--- src/rtl/lut10_rr_scheduler_if.sv ---
// Requester/response bundle for the shared divide-by-10 lookup.
// The master side is the requester/consumer pair; the slave side is the scheduler.
interface lut10_rr_scheduler_if #(
    parameter int NUM_REQ = 4,
    parameter int ID_W    = 2
);
    logic [NUM_REQ-1:0]   req_valid;
    logic [NUM_REQ*8-1:0] req_data;
    logic [NUM_REQ-1:0]   req_ready;
    logic                 resp_valid;
    logic [7:0]           resp_data;
    logic [ID_W-1:0]      resp_id;
    logic                 resp_ready;

    modport master (
        output req_valid,
        output req_data,
        output resp_ready,
        input  req_ready,
        input  resp_valid,
        input  resp_data,
        input  resp_id
    );

    modport slave (
        input  req_valid,
        input  req_data,
        input  resp_ready,
        output req_ready,
        output resp_valid,
        output resp_data,
        output resp_id
    );
endinterface

--- src/rtl/lut10_rr_scheduler.sv ---
// Round-robin scheduler sharing one registered floor(x/10) lookup among NUM_REQ
// requesters. Grant and lookup happen in the same cycle; the quotient lands in a
// one-entry output register that can be drained and refilled on the same edge.
module lut10_rr_scheduler #(
    parameter int NUM_REQ = 4,
    parameter int ID_W    = 2
) (
    input  logic                  clk,
    input  logic                  rst,
    lut10_rr_scheduler_if.slave   bus
);

    localparam int DATA_W = 8;
    localparam int CW     = ID_W + 1;

    localparam logic [CW-1:0]   NREQ_C   = CW'(NUM_REQ);
    localparam logic [ID_W-1:0] LAST_IDX = ID_W'(NUM_REQ - 1);

    localparam logic [0:0] ST_EMPTY = 1'b0;
    localparam logic [0:0] ST_FULL  = 1'b1;

    // floor(x/10) as a threshold table: the quotient is the number of multiples
    // of ten that do not exceed x, so 0..9 -> 0 and 250..255 -> 25.
    function automatic logic [DATA_W-1:0] div10_lut(input logic [DATA_W-1:0] x);
        logic [4:0] q;
        q = '0;
        for (int k = 1; k <= 25; k++) begin
            if (x >= DATA_W'(10 * k)) begin
                q = 5'(k);
            end
        end
        return {3'b000, q};
    endfunction

    logic [0:0]        r_state_p1;
    logic [DATA_W-1:0] r_data_p1;
    logic [ID_W-1:0]   r_id_p1;
    logic [ID_W-1:0]   r_ptr;

    logic              w_vld_p1;
    logic              w_can_accept_p0;
    logic              w_found_p0;
    logic [ID_W-1:0]   w_idx_p0;
    logic [CW-1:0]     w_cand_p0;
    logic              w_accept_p0;
    logic [NUM_REQ-1:0] w_req_ready_p0;
    logic [DATA_W-1:0] w_sel_data_p0;
    logic [ID_W-1:0]   w_ptr_nxt_p0;

    assign w_vld_p1        = (r_state_p1 == ST_FULL);
    assign w_can_accept_p0 = ~w_vld_p1 | bus.resp_ready;

    // Stage p0: rotating priority search starting at r_ptr, wrapping mod NUM_REQ
    always_comb begin
        w_found_p0 = 1'b0;
        w_idx_p0   = '0;
        w_cand_p0  = '0;
        for (int k = 0; k < NUM_REQ; k++) begin
            w_cand_p0 = {1'b0, r_ptr} + CW'(k);
            if (w_cand_p0 >= NREQ_C) begin
                w_cand_p0 = w_cand_p0 - NREQ_C;
            end
            if (!w_found_p0 && bus.req_valid[w_cand_p0[ID_W-1:0]]) begin
                w_found_p0 = 1'b1;
                w_idx_p0   = w_cand_p0[ID_W-1:0];
            end
        end
    end

    // Requests seen while rst is high are never granted.
    assign w_accept_p0   = w_found_p0 & w_can_accept_p0 & ~rst;
    assign w_sel_data_p0 = bus.req_data[int'(w_idx_p0)*DATA_W +: DATA_W];
    assign w_ptr_nxt_p0  = (w_idx_p0 == LAST_IDX) ? '0 : w_idx_p0 + 1'b1;

    // One-hot accept strobe for the granted requester, all zero otherwise
    always_comb begin
        w_req_ready_p0 = '0;
        if (w_accept_p0) begin
            w_req_ready_p0[w_idx_p0] = 1'b1;
        end
    end

    // Stage p1: output slot; a drain and a new accept on the same edge overwrite in place
    always_ff @(posedge clk) begin
        if (rst) begin
            r_state_p1 <= ST_EMPTY;
            r_data_p1  <= '0;
            r_id_p1    <= '0;
            r_ptr      <= '0;
        end else if (w_accept_p0) begin
            r_state_p1 <= ST_FULL;
            r_data_p1  <= div10_lut(w_sel_data_p0);
            r_id_p1    <= w_idx_p0;
            r_ptr      <= w_ptr_nxt_p0;
        end else if (w_vld_p1 && bus.resp_ready) begin
            r_state_p1 <= ST_EMPTY;
        end
    end

    assign bus.req_ready  = w_req_ready_p0;
    assign bus.resp_valid = w_vld_p1;
    assign bus.resp_data  = r_data_p1;
    assign bus.resp_id    = r_id_p1;

endmodule

--- src/flat_wrapper.sv ---
// flat-port wrapper written by rule: the top's interface ports become plain ports
module lut10_rr_scheduler_flat 
#(
    parameter int NUM_REQ = 4,
    parameter int ID_W    = 2
)
  (clk, rst, bus_req_valid, bus_req_data, bus_resp_ready, bus_req_ready, bus_resp_valid, bus_resp_data, bus_resp_id);
  lut10_rr_scheduler_if #(.NUM_REQ(NUM_REQ), .ID_W(ID_W)) bus_i ();
  input  logic clk;
  input  logic rst;
  input wire logic [$bits(bus_i.req_valid)-1:0] bus_req_valid;
  input wire logic [$bits(bus_i.req_data)-1:0] bus_req_data;
  input wire logic [$bits(bus_i.resp_ready)-1:0] bus_resp_ready;
  output wire logic [$bits(bus_i.req_ready)-1:0] bus_req_ready;
  output wire logic [$bits(bus_i.resp_valid)-1:0] bus_resp_valid;
  output wire logic [$bits(bus_i.resp_data)-1:0] bus_resp_data;
  output wire logic [$bits(bus_i.resp_id)-1:0] bus_resp_id;
  assign bus_i.req_valid = bus_req_valid;
  assign bus_i.req_data = bus_req_data;
  assign bus_i.resp_ready = bus_resp_ready;
  assign bus_req_ready = bus_i.req_ready;
  assign bus_resp_valid = bus_i.resp_valid;
  assign bus_resp_data = bus_i.resp_data;
  assign bus_resp_id = bus_i.resp_id;
  lut10_rr_scheduler #(.NUM_REQ(NUM_REQ), .ID_W(ID_W)) u_core (.clk(clk), .rst(rst), .bus(bus_i));
endmodule
--- config.mk ---
export PLATFORM = ihp-sg13g2
export DESIGN_NAME = lut10_rr_scheduler_flat
export DESIGN_NICKNAME = d
export VERILOG_FILES = /design/src/rtl/lut10_rr_scheduler_if.sv /design/src/rtl/lut10_rr_scheduler.sv /design/src/flat_wrapper.sv
export SDC_FILE = /design/constraint.sdc
export NUM_CORES = 1
export LEC_CHECK = 0
export BUFFER_PORTS_ARGS = -buffer_cell sg13g2_buf_2
export CAP_MARGIN = 20
export CELL_PAD_IN_SITES_DETAIL_PLACEMENT = 0
export CELL_PAD_IN_SITES_GLOBAL_PLACEMENT = 2
export CORE_MARGIN = 25
export CORE_UTILIZATION = 27
export DETAILED_ROUTE_END_ITERATION = 8
export MAX_ROUTING_LAYER = Metal4
export PLACE_DENSITY_LB_ADDON = 0.1
export SLEW_MARGIN = 10
export SYNTH_ARGS = -nofsm -noshare
export SYNTH_HDL_FRONTEND = slang
export SYNTH_SLANG_ARGS = --single-unit
--- constraint.sdc ---
create_clock -name clk -period 1.75 [get_ports clk]
set_input_delay 0 -clock clk [delete_from_list [all_inputs] [get_ports clk]]
set_output_delay 0 -clock clk [all_outputs]
set_load 0.1 [all_outputs]
Word level (Yosys, flattened, before mapping). Cells that the tools add are included.

Flip-flop bits (word level): 10. Latch bits: 0. Bits in writable memories: 0. ROM bits: 0. Bits of input ports: 39. Output and inout bits: 15. Logic and storage cells: 114. Memories kept: 0.

$add $sub $neg: 8. Multipliers: 0. Divide/modulo/power cells: 0. Magnitude comparators: 35. Equality and inequality tests: 1. Shifts and indexed selects: 1. Muxes and demuxes: 51. Bitwise gates (word level): 5. Reduce and logical (&&, ||, !) cells: 9.

Operators with widths (number): 8-bit greater-or-equal comparator (second input constant) (13); 5-bit 2-to-1 mux (10); 8-bit by 7-bit greater-or-equal comparator with 1-bit output (second input constant) (6); 4-bit 2-to-1 mux (9); 32-bit by 6-bit variable part select with 8-bit output (1); 8-bit by 6-bit greater-or-equal comparator with 1-bit output (second input constant) (3); 2-bit 2-to-1 mux (11); 8-bit by 5-bit greater-or-equal comparator with 1-bit output (second input constant) (2); 2-bit by 3-bit less-than comparator with 1-bit output (second input constant) (5); 1-bit 2-to-1 mux (12); 3-bit 2-to-1 mux (4); 3-bit greater-or-equal comparator (second input constant) (3); 1-bit binary-select mux with 2-bit select (4); 8-bit by 4-bit greater-or-equal comparator with 1-bit output (second input constant) (1); 2-bit by 1-bit subtractor with 2-bit output (second input constant) (4); 2-bit by 2-bit adder with 3-bit output (second input constant) (2); 1-bit logical AND (5); 2-bit by 1-bit adder with 3-bit output (second input constant) (1); 2-bit by 3-bit greater-or-equal comparator with 1-bit output (second input constant) (1); 1-bit logical NOT (3); 2-bit by 1-bit adder with 2-bit output (second input constant) (1); 1-bit bitwise AND (2); 1-bit demux with 2-bit select (1); 2-bit == test (second input constant) (1); other kinds (4) (5).

Longest topological paths before layout. Gate-level depths: netlist of the first run.

Depth in word-level cells: 41. Gate-level depth with buffers: 12.

Worst setup path before layout of the first run. OpenSTA, ideal clock, no wires.

Path kind: reg2out. From: register u_core.r_state_p1 (netlist: u_core.bus.resp_valid). To: output port bus_req_ready[0]. Arrival: 1.739 ns. Data required time: 1.750 ns. Path slack: 0.011 ns. Stages on the path, launching flop included: 5. Cell sequence: dfrbpq_1 -> nor2b_1 -> or3_1 -> buf_1 -> nor3_1.

Word-level cells in the longest chain between the ends: 5.

RTL lines: from (decl) (RTL line lut10_rr_scheduler.sv:35) `logic [0:0] r_state_p1;`; from (signal assigned) (RTL line lut10_rr_scheduler.sv:86) `r_state_p1 <= ST_EMPTY;`; from (signal assigned) (RTL line lut10_rr_scheduler.sv:91) `r_state_p1 <= ST_FULL;`; from (signal assigned) (RTL line lut10_rr_scheduler.sv:96) `r_state_p1 <= ST_EMPTY;`; 1-bit inverter (RTL line lut10_rr_scheduler.sv:51) `assign w_can_accept_p0 = ~w_vld_p1 | bus.resp_ready;`; 1-bit OR (RTL line lut10_rr_scheduler.sv:51); 1-bit bitwise AND (2 in series) (RTL line lut10_rr_scheduler.sv:71) `assign w_accept_p0 = w_found_p0 & w_can_accept_p0 & ~rst;`; 4-bit 2-to-1 mux (RTL line lut10_rr_scheduler.sv:78) `if (w_accept_p0) begin`; to (decl) (RTL line flat_wrapper.sv:14) `output wire logic [$bits(bus_i.req_ready)-1:0] bus_req_ready;`.

Every way passes these cells.

Worst setup path after layout of the first run.
From: register u_core.r_ptr[1]. To: register u_core.r_data_p1[0] (netlist: u_core.bus.resp_data[0]).

Word-level cells in the longest chain between the ends: 41. Elaborated cells between the ends (all ways): 90.

RTL lines: from (decl) (RTL line lut10_rr_scheduler.sv:38) `logic [ID_W-1:0] r_ptr;`; from (signal assigned) (RTL line lut10_rr_scheduler.sv:94) `r_ptr <= w_ptr_nxt_p0;`; parallel branches: the longest is 41 deep, another holds 2-bit by 1-bit adder with 3-bit output; to (signal assigned) (RTL line lut10_rr_scheduler.sv:92) `r_data_p1 <= div10_lut(w_sel_data_p0);`; to (decl) (RTL line lut10_rr_scheduler.sv:36) `logic [DATA_W-1:0] r_data_p1;`.

Parallel ways; which one is timed is not known. The select of a mux whose other input is x is not followed. A chain may end at the register's enable or synchronous reset.

==> metrics.cfg, run 1 <==
[critical_path]
crit_family = compound AO/OA/AOI/OAI gates
worst_ep_arrival_time_ns = 1.79
worst-path-buf-inv = 1
criticalPathCategory = reg -> reg
path_max_fanout = 6
slowest_stage = mux4_1
crit_required_ns = 1.80
max_stage_delay_ns = 0.28
crit_chain = mux2_1 > a221oi_1 > buf_4 > mux4_1 > or2_1 > or4_2 > a21o_1 > a22oi_1 > o21ai_1
end_kind = flop
crit_path_start_kind = flop

[clock_tree]
cts_max_level = 1
cts_sinks = 10
cts_made_buffers = 3
cts_tree = built
ctsLongestPathBuffers = 2
clkLatencyLatePin_ns = 0.17
clkTransAtPathRegs_ns = 0.04
cts-root-buf = buf_4

[timing]
tightest_slew_ns = 0.402
fin_tns_setup_ns = 0
period_minus_slack_ns = 1.74
post-route-period-util_pct = 99.3
rsz0062_at_grt = true
hold_violations = 0
slew_violations = 0
drv_fanout = 0
slew-limit-headroom_pct = 84.0
setup_ws_ns = 0.0123
fmax_ghz = 0.575
setup_viol = 0
clock-skew-final_ns = 0.00222

[grt]
grt_overflow = 0
gr-usage-metal3_pct = 6.02
grt_pass1_vias = 1420
grt_max_degree = 9
metal4_usage_pct = 0
grt_pass1_wl_um = 9530
grtUsagemetal2_pct = 11.8
antenna_found_initial = 0
busiest_layer = Metal2
grt_usage_pct = 5.94

[floorplanning]
fp.coreArea_sq_mm = 0.00776
dieWidth_um = 140
die_area_sq_mm = 0.0196
rows = 23
ioPinCount = 54
die_h_um = 140
initial_core_util_pct = 28.3
tap_cells = 0

[logic_synthesis]
synth.top_cell.area_share_pct = 22.3
ys_seq_area_share_pct = 22.3
yosysWarningCount = 1
netlist_instances = 162
synth.area.top_cells = dfrbpq_1 22%, mux4_1 16%, o21ai_1 8.3%
synth_cell_types = 32
yosysTopAreaCell = dfrbpq_1
ys.flop_type = dfrbpq_1
syn_avg_cell_area_sq_um = 13.6
syn-cell-area_sq_mm = 0.00220
ys_ff_latch = 10

[place]
dp_hpwl_um = 5290
placed_area_sq_mm = 0.00280
portBuffers = 46
dp_cells = 239
gp_congestion = 0.698
pre_cts_slack_ns = -0.0273

[layout]
final_cells = 253
final_design_area_no_fill_sq_mm = 0.00301
n_fill_cell = 529
n_antenna_cell = 0
final_cell_mix = 51 x buf_2, 32 x buf_1, 20 x o21ai_1
layout_commonest_cell = buf_2
multi_input_area_sq_mm = 0.00143
drive_gt1_share_pct = 26.1
fin_nets = 294
syn2layout_area_growth_pct = 37.1
seqCellArea_sq_um = 492

[route]
num_vias = 1396
drc = 0
antenna_left = 0
dr.pass1.iters = 4
via_per_inst = 5.52
wl_per_cell_um = 24.3
drt_iter0_drc = 70
drt_wl_total_um = 6160

[pwr]
p_leak_nw = 308
ir_worst_vdd_mv = 2.11
total_power_mw = 1.11
power_density_mw_per_mm2 = 369

[status]
status = finished, final reports clean

[flow_run]
maxCapViolCount = 0

[min_path]
min_path_type = in -> reg

==> power breakdown <==
part           switching, mW  internal (mW)
clock network         0.0534         0.0630
registers             0.0100          0.349
logic                  0.368          0.268
==> repair_timing <==
action,in CTS,in global routing
hold endpoints to repair,1,0
pin swaps,0,11
setup endpoints to repair,1,4
setup buffers,3,7
cloned,0,0
hold buffers,1,0
gates resized for setup,3,8
==> Yosys cell counts (4+ instances only) <==
| master | instances |
|---|---|
| o21ai_1 | 20 |
| a21oi_1 | 17 |
| inv_1 | 15 |
| nand2_1 | 12 |
| dfrbpq_1 | 10 |
| nor2_1 | 10 |
| mux4_1 | 9 |
| nor3_1 | 8 |
| buf_1 | 7 |
| nand3_1 | 5 |
| a22oi_1 | 4 |
| buf_8 | 4 |
| mux2_1 | 4 |
| nand2b_1 | 4 |
| nor2b_1 | 4 |
| or2_1 | 4 |
==> cell families after synthesis <==
logic type	Yosys count	synth area share [%]
flip-flops	10	22.3
AO/OA/AOI/OAI	48	21.6
multiplexers	13	18.9
other	2	0.661
XOR/XNOR	2	1.32
AND/OR/NAND/NOR	57	22.9
buffers and inverters	30	12.2
==> stage by stage <==
stage          utilization [%]  hold slack, ns
6_report                  38.8          0.0453
5_1_grt                   38.8          0.0661
4_1_cts                   37.3          0.0469
3_5_place_dp              36.1           0.177
3_3_place_gp              36.1           0.175
2_1_floorplan                -          0.0527
==> flip-flops by register name, indices dropped and copies added, names as in the netlist <==
register and count:
u_core.bus.resp_id 2, u_core.bus.resp_data 5, u_core.bus.resp_valid 1, u_core.r_ptr 2
==> per-layer routing <==
metal   up-vias  routed length [um]  part of all wire (%)
Metal1      759                   -                     -
Metal2      622                3750                    61
Metal5        -                   0                     0
Metal4        0                  53                  0.86
Metal3       15                2350                    38
==> cell type report <==
class | instances | area share [%]
clock buffer | 3 | 1.45
inverter | 15 | 2.71
timing repair buffer | 92 | 29.0
tie | 13 | 3.13
multi-input combinational | 120 | 47.4
sequential | 10 | 16.3
==> worst reg2reg max path, delay by kind of cell (launching register included) <==
| family | cells | stage delay [ns] |
|---|---|---|
| flip-flops | 1 | 0.19 |
| buffers and inverters | 1 | 0.17 |
| AO/OA/AOI/OAI | 4 | 0.47 |
| AND/OR/NAND/NOR | 2 | 0.37 |
| multiplexers | 2 | 0.44 |
==> path summary, 6_finish.rpt <==
kind	from	end	slack, ns	depth (start not counted)
max	u_core.r_ptr[1]$_SDFFE_PP0P_	u_core.bus.resp_data[0]$_SDFFE_PP0P_	0.01	9
min	bus_resp_ready	u_core.bus.resp_valid$_SDFFE_PP0P_	0.05	4
min reg2reg	u_core.bus.resp_data[4]$_SDFFE_PP0P_	u_core.bus.resp_data[4]$_SDFFE_PP0P_	0.29	2
max reg2reg	u_core.r_ptr[1]$_SDFFE_PP0P_	u_core.bus.resp_data[0]$_SDFFE_PP0P_	0.01	9
Note: power is estimated with default switching activity, not from simulation.
==> run 2, diff against run 1 <==
SETUP_SLACK_MARGIN = 0.5   (was unset)
==> run 2 against run 1 <==
  * The flow now finishes with violations (setup timing)
  * Combinational power up 4.9%
  * Fmax down 2.9%
  * Worst setup slack worse by 0.053 ns
  * Critical path depth unchanged
  * Global-route usage up 0.38 points
  * Final cell count up 2.0%
  * Sequential power about the same
  * Total power up 3.4%
  * Count of clock-buffer cells in the layout up 1
  * Sequential share of layout area down 0.86 points
  * Highest routed layer unchanged
  * Clock power up 4%
==> metrics.cfg, run 2 (synthesis results as in run 1) <==
[grt]
grt_pass1_vias = 1482
grt_usage_pct = 6.32
antenna_found_initial = 0
grt_pass1_wl_um = 10200
grt_overflow = 0
grt_max_degree = 9

[clock_tree]
cts_sinks = 10
ctsLongestPathBuffers = 2
clkTransAtPathRegs_ns = 0.04
cts_tree = built
cts_max_level = 1
clkLatencyLatePin_ns = 0.17
cts-root-buf = buf_4
cts_made_buffers = 3

[floorplanning]
initial_core_util_pct = 28.3
die_area_sq_mm = 0.0196
tap_cells = 0
rows = 23
ioPinCount = 54
fp.coreArea_sq_mm = 0.00776
die_h_um = 140
dieWidth_um = 140

[critical_path]
r2r_start = u_core.r_ptr[1]$_SDFFE_PP0P_
ff2ff_setup_slack_ns = -0.04
path_max_fanout = 7
reg2reg_to = u_core.bus.resp_data[0]$_SDFFE_PP0P_
criticalPathCategory = reg -> reg
worst_ep_arrival_time_ns = 1.84
crit_required_ns = 1.80
r2r.worst_path.cells = 9
crit_path_start_kind = flop
end_kind = flop

[timing]
slew-limit-headroom_pct = 84.1
period_minus_slack_ns = 1.79
rsz0062_at_grt = true
slew_violations = 0
clock-skew-final_ns = 0.00149
fmax_ghz = 0.559
fin_tns_setup_ns = -0.0567
drv_fanout = 0
setup_viol = 2
setup_ws_ns = -0.0405
tightest_slew_ns = 0.399
hold_violations = 0
post-route-period-util_pct = 102

[status]
status = complete, but fails checks
violations = setup timing

[layout]
final_cell_mix = 55 x buf_2, 28 x buf_1, 20 x o21ai_1
syn2layout_area_growth_pct = 45.3
drive_gt1_share_pct = 33.3
multi_input_area_sq_mm = 0.00149
seqCellArea_sq_um = 494
final_cells = 258
fin_nets = 298
layout_commonest_cell = buf_2
n_fill_cell = 526
final_util_pct = 41.1
largest_register_ffs = 5
final_design_area_no_fill_sq_mm = 0.00319
n_antenna_cell = 0

[min_path]
hp-start = bus_resp_ready
min_path_type = in -> reg
min_path_cells = 4
hold_path_end = u_core.bus.resp_valid$_SDFFE_PP0P_

[place]
portBuffers = 46
dp_cells = 234
placed_area_sq_mm = 0.00278
gp_congestion = 0.700
dp_hpwl_um = 5210

[flow_run]
maxCapViolCount = 0

[route]
wl_per_cell_um = 24.9
drt_wl_total_um = 6420
drc = 0
antenna_left = 0
drt_iter0_drc = 76
dr.pass1.iters = 4
via_per_inst = 5.46
num_vias = 1409

[pwr]
p_leak_nw = 300
ir_worst_vdd_mv = 1.99
power_density_mw_per_mm2 = 360

[run 2: cell types whose count changed in the layout (fill, tap and decap cells not counted), moves of 2 or more]
cell / delta
a21oi_1: -2
a21oi_2: +2
buf_1: -4
buf_2: +4
buf_8: +4
nor2_1: -4
nor2_2: +4
nor3_1: -4
nor3_2: +4
[run 2: worst max-delay path by stage]
stage          depth (start not counted)                    startpoint  slack, ns                                   end
2_1_floorplan                         10  u_core.r_ptr[1]$_SDFFE_PP0P_       0.10  u_core.bus.resp_data[0]$_SDFFE_PP0P_
3_3_place_gp                          10  u_core.r_ptr[1]$_SDFFE_PP0P_     -0.005  u_core.bus.resp_data[0]$_SDFFE_PP0P_
3_5_place_dp                          10  u_core.r_ptr[1]$_SDFFE_PP0P_      -0.02  u_core.bus.resp_data[0]$_SDFFE_PP0P_
4_1_cts                               11  u_core.r_ptr[1]$_SDFFE_PP0P_       0.01  u_core.bus.resp_data[0]$_SDFFE_PP0P_
5_1_grt                               12  u_core.r_ptr[1]$_SDFFE_PP0P_      -0.13  u_core.bus.resp_data[1]$_SDFFE_PP0P_
6_report                               9  u_core.r_ptr[1]$_SDFFE_PP0P_      -0.04  u_core.bus.resp_data[0]$_SDFFE_PP0P_
[run 2: per-stage QoR]
step	power, mW	hold WS (ns)	setup slack, ns
5_1_grt	1.23	0.0769	-0.133
6_report	1.15	0.0584	-0.0405
3_3_place_gp	0.947	0.177	-0.00490
3_5_place_dp	0.949	0.177	-0.0173
2_1_floorplan	0.824	0.0527	0.104
4_1_cts	1.13	0.0568	0.0130
[run 2: area by class of cell]
cell class,instances,share of cell area [%]
Tie cell,13,2.96
Clock buffer,4,1.59
Sequential cell,10,15.5
Multi-Input combinational cell,120,46.6
Inverter,15,2.56
Timing Repair Buffer,96,30.8
[run 2: timing repair]
action,4_1_cts,5_1_grt
pin swaps,0,10
setup endpoints to repair,8,12
hold buffers,2,0
setup buffers,16,2
gates resized for setup,18,16
hold endpoints to repair,2,0
[run 2: critical path: stages, from the launching register on]
cell	delay, ns
dfrbpq_2	0.20
mux2_1	0.16
a221oi_1	0.19
buf_2	0.18
buf_2	0.11
mux4_1	0.31
or4_2	0.26
a21o_1	0.11
a22oi_1	0.08
o21ai_1	0.08
[run 2: report_power, final]
part | total (mW) | switching [mW] | internal (mW)
Clock | 0.122 | 0.0526 | 0.0693
Sequential | 0.360 | 0.0101 | 0.350
Combinational | 0.667 | 0.382 | 0.286
Total | 1.15 | 0.444 | 0.705
[run 2: routing by layer]
layer	vias to the layer above	share of wire (%)	wire length [um]	GRT usage, %
Metal5	-	0	0	-
Metal4	0	2.2	144	0
Metal3	44	37	2350	6.29
Metal2	597	61	3920	12.7
Metal1	768	-	-	-
==> run 3, diff against run 2 <==
BUFFER_PORTS_ARGS = unset   (was -buffer_cell sg13g2_buf_2)
CORE_UTILIZATION = 35   (was 27)
CTS_BUF_LIST = sg13g2_buf_4 sg13g2_buf_8   (was unset)
DONT_BUFFER_PORTS = 1   (was unset)
PLACE_DENSITY_LB_ADDON = 0.25   (was 0.1)
==> run 3 against run 2 <==
  * The run still ends with setup timing unresolved
  * Routed wire length shrank 8.4%
  * Combinational power decreased by 13%
  * Clock skew is 0.0035 ns higher
  * Non-clock buffer count shrank 38
  * Register-to-register slack gained 0.02 ns
  * Worst setup slack better by 0.020 ns
  * Worst hold slack got worse by 0.033 ns
  * Fmax up 1.1%
  * Sequential share of layout area up 2.1 points
  * Count of clock-buffer cells in the layout fell by 1
==> metrics.cfg, run 3 (synthesis results as in run 1) <==
[place]
dp_hpwl_um = 4650
gp_congestion = 0.735
placed_area_sq_mm = 0.00243
dp_cells = 194
portBuffers = 0

[route]
num_vias = 1369
wl_per_cell_um = 26.7
antenna_left = 0
drt_wl_total_um = 5870
drt_iter0_drc = 124
dr.pass1.iters = 4
drc = 0
via_per_inst = 6.22

[floorplanning]
fp.coreArea_sq_mm = 0.00595
tap_cells = 0
die_area_sq_mm = 0.0167
rows = 20
ioPinCount = 54
initial_core_util_pct = 36.9
die_h_um = 129
dieWidth_um = 129

[timing]
slew-limit-headroom_pct = 82.3
period_minus_slack_ns = 1.77
hold_violations = 0
setup_ws_ns = -0.0203
rsz0062_at_grt = true
hold_slack_ns = 0.0253
slew_violations = 0
drv_fanout = 0
tightest_slew_ns = 0.444
fin_tns_setup_ns = -0.0203
fmax_ghz = 0.565
clock-skew-final_ns = 0.00502
post-route-period-util_pct = 101
setup_viol = 1

[layout]
final_cell_mix = 35 x buf_1, 20 x o21ai_1, 16 x inv_1, 16 x a21oi_1
final_design_area_no_fill_sq_mm = 0.00282
n_fill_cell = 371
drive_gt1_share_pct = 16.8
fin_nets = 260
multi_input_area_sq_mm = 0.00146
final_util_pct = 47.3
largest_register_ffs = 5
final_cells = 220
seqCellArea_sq_um = 494
syn2layout_area_growth_pct = 28.3
layout_commonest_cell = buf_1
n_antenna_cell = 0

[critical_path]
r2r_start = u_core.r_ptr[1]$_SDFFE_PP0P_
max_stage_delay_ns = 0.26
crit_path_start_kind = flop
crit_chain = mux2_1 > a221oi_1 > buf_4 > mux4_1 > buf_1 > or2_1 > or4_2 > a21o_1 > a22oi_1 > o21ai_1
slowest_stage = mux4_1
end_kind = flop
ff2ff_setup_slack_ns = -0.02
cp-startpoint = u_core.r_ptr[1]$_SDFFE_PP0P_
path_max_fanout = 5
criticalPathCategory = reg -> reg
r2r.worst_path.cells = 10
crit_required_ns = 1.80
worst_ep_arrival_time_ns = 1.82

[grt]
grt_max_degree = 9
grt_pass1_vias = 1358
grt_pass1_wl_um = 8610
grt_usage_pct = 6.54
grt_overflow = 0
antenna_found_initial = 0

[clock_tree]
ctsLongestPathBuffers = 2
cts_sinks = 10
cts_max_level = 1
clkTransAtPathRegs_ns = 0.04
cts_tree = built
cts_made_buffers = 3
cts-root-buf = buf_4
clkLatencyLatePin_ns = 0.17

[status]
violations = setup timing
status = complete, but fails checks

[min_path]
hp-start = rst
min_path_type = in -> reg
min_path_cells = 3

[pwr]
p_leak_nw = 213
power_density_mw_per_mm2 = 395
ir_worst_vdd_mv = 3.61

[flow_run]
maxCapViolCount = 0

## run 3: changes by cell type in the layout (fill, tap and decap cells not counted), sizes merged
cell	previous run	this run
buf	98	59
inv	15	16
## run 3: through the flow
step / power (mW) / worst slack, ns
after floorplan: 0.824 / 0.104
after global placement: 0.905 / -0.0259
after detailed placement: 0.913 / -0.0426
after CTS: 1.09 / 0.0416
after global routing: 1.18 / -0.103
final: 1.11 / -0.0203
## run 3: per-layer routing
metal / share of wire, % / routed length, um / up-vias / track usage, %
Metal3: 49 / 2870 / 42 / 8.25
Metal1: - / - / 697 / -
Metal5: 0 / 0 / - / -
Metal4: 2.9 / 170 / 0 / 0
Metal2: 48 / 2840 / 630 / 10.9
## run 3: cell type report
cell class                 count  share of cell area (%)
multi-input combinational    120                    51.9
timing repair buffer          58                    22.6
sequential                    10                    17.5
tie                           13                    3.35
inverter                      15                    2.90
clock buffer                   3                    1.55
clock inverter                 1                   0.193
## run 3: path summary, 6_finish.rpt
path                                                        endpoint
worst max register to register  u_core.bus.resp_data[0]$_SDFFE_PP0P_
worst min register to register          u_core.r_ptr[0]$_SDFFE_PP0P_
worst min-delay path                    u_core.r_ptr[0]$_SDFFE_PP0P_
worst max-delay path            u_core.bus.resp_data[0]$_SDFFE_PP0P_
## run 3: power breakdown
| group | switching, mW | internal, mW | total, mW |
|---|---|---|---|
| logic | 0.315 | 0.265 | 0.580 |
| clock network | 0.0518 | 0.0646 | 0.117 |
| registers | 0.0652 | 0.350 | 0.415 |
| total | 0.432 | 0.679 | 1.11 |
## run 3: repair_timing
item                                    4_1_cts  5_1_grt
pin swaps                                     8        7
endpoints found under the hold margin         4        0
setup buffers                                14        6
hold buffers                                  2        0
resized for setup                            10       10
endpoints found under the setup margin       11       12
## run 3: worst max-delay path: cells and delay by family, from the launching register on
kind	cells	cell delay, ns
AOI/OAI and AO/OA	4	0.44
buffers and inverters	2	0.25
DFF	1	0.20
muxes	2	0.42
and+or+nand+nor	2	0.34
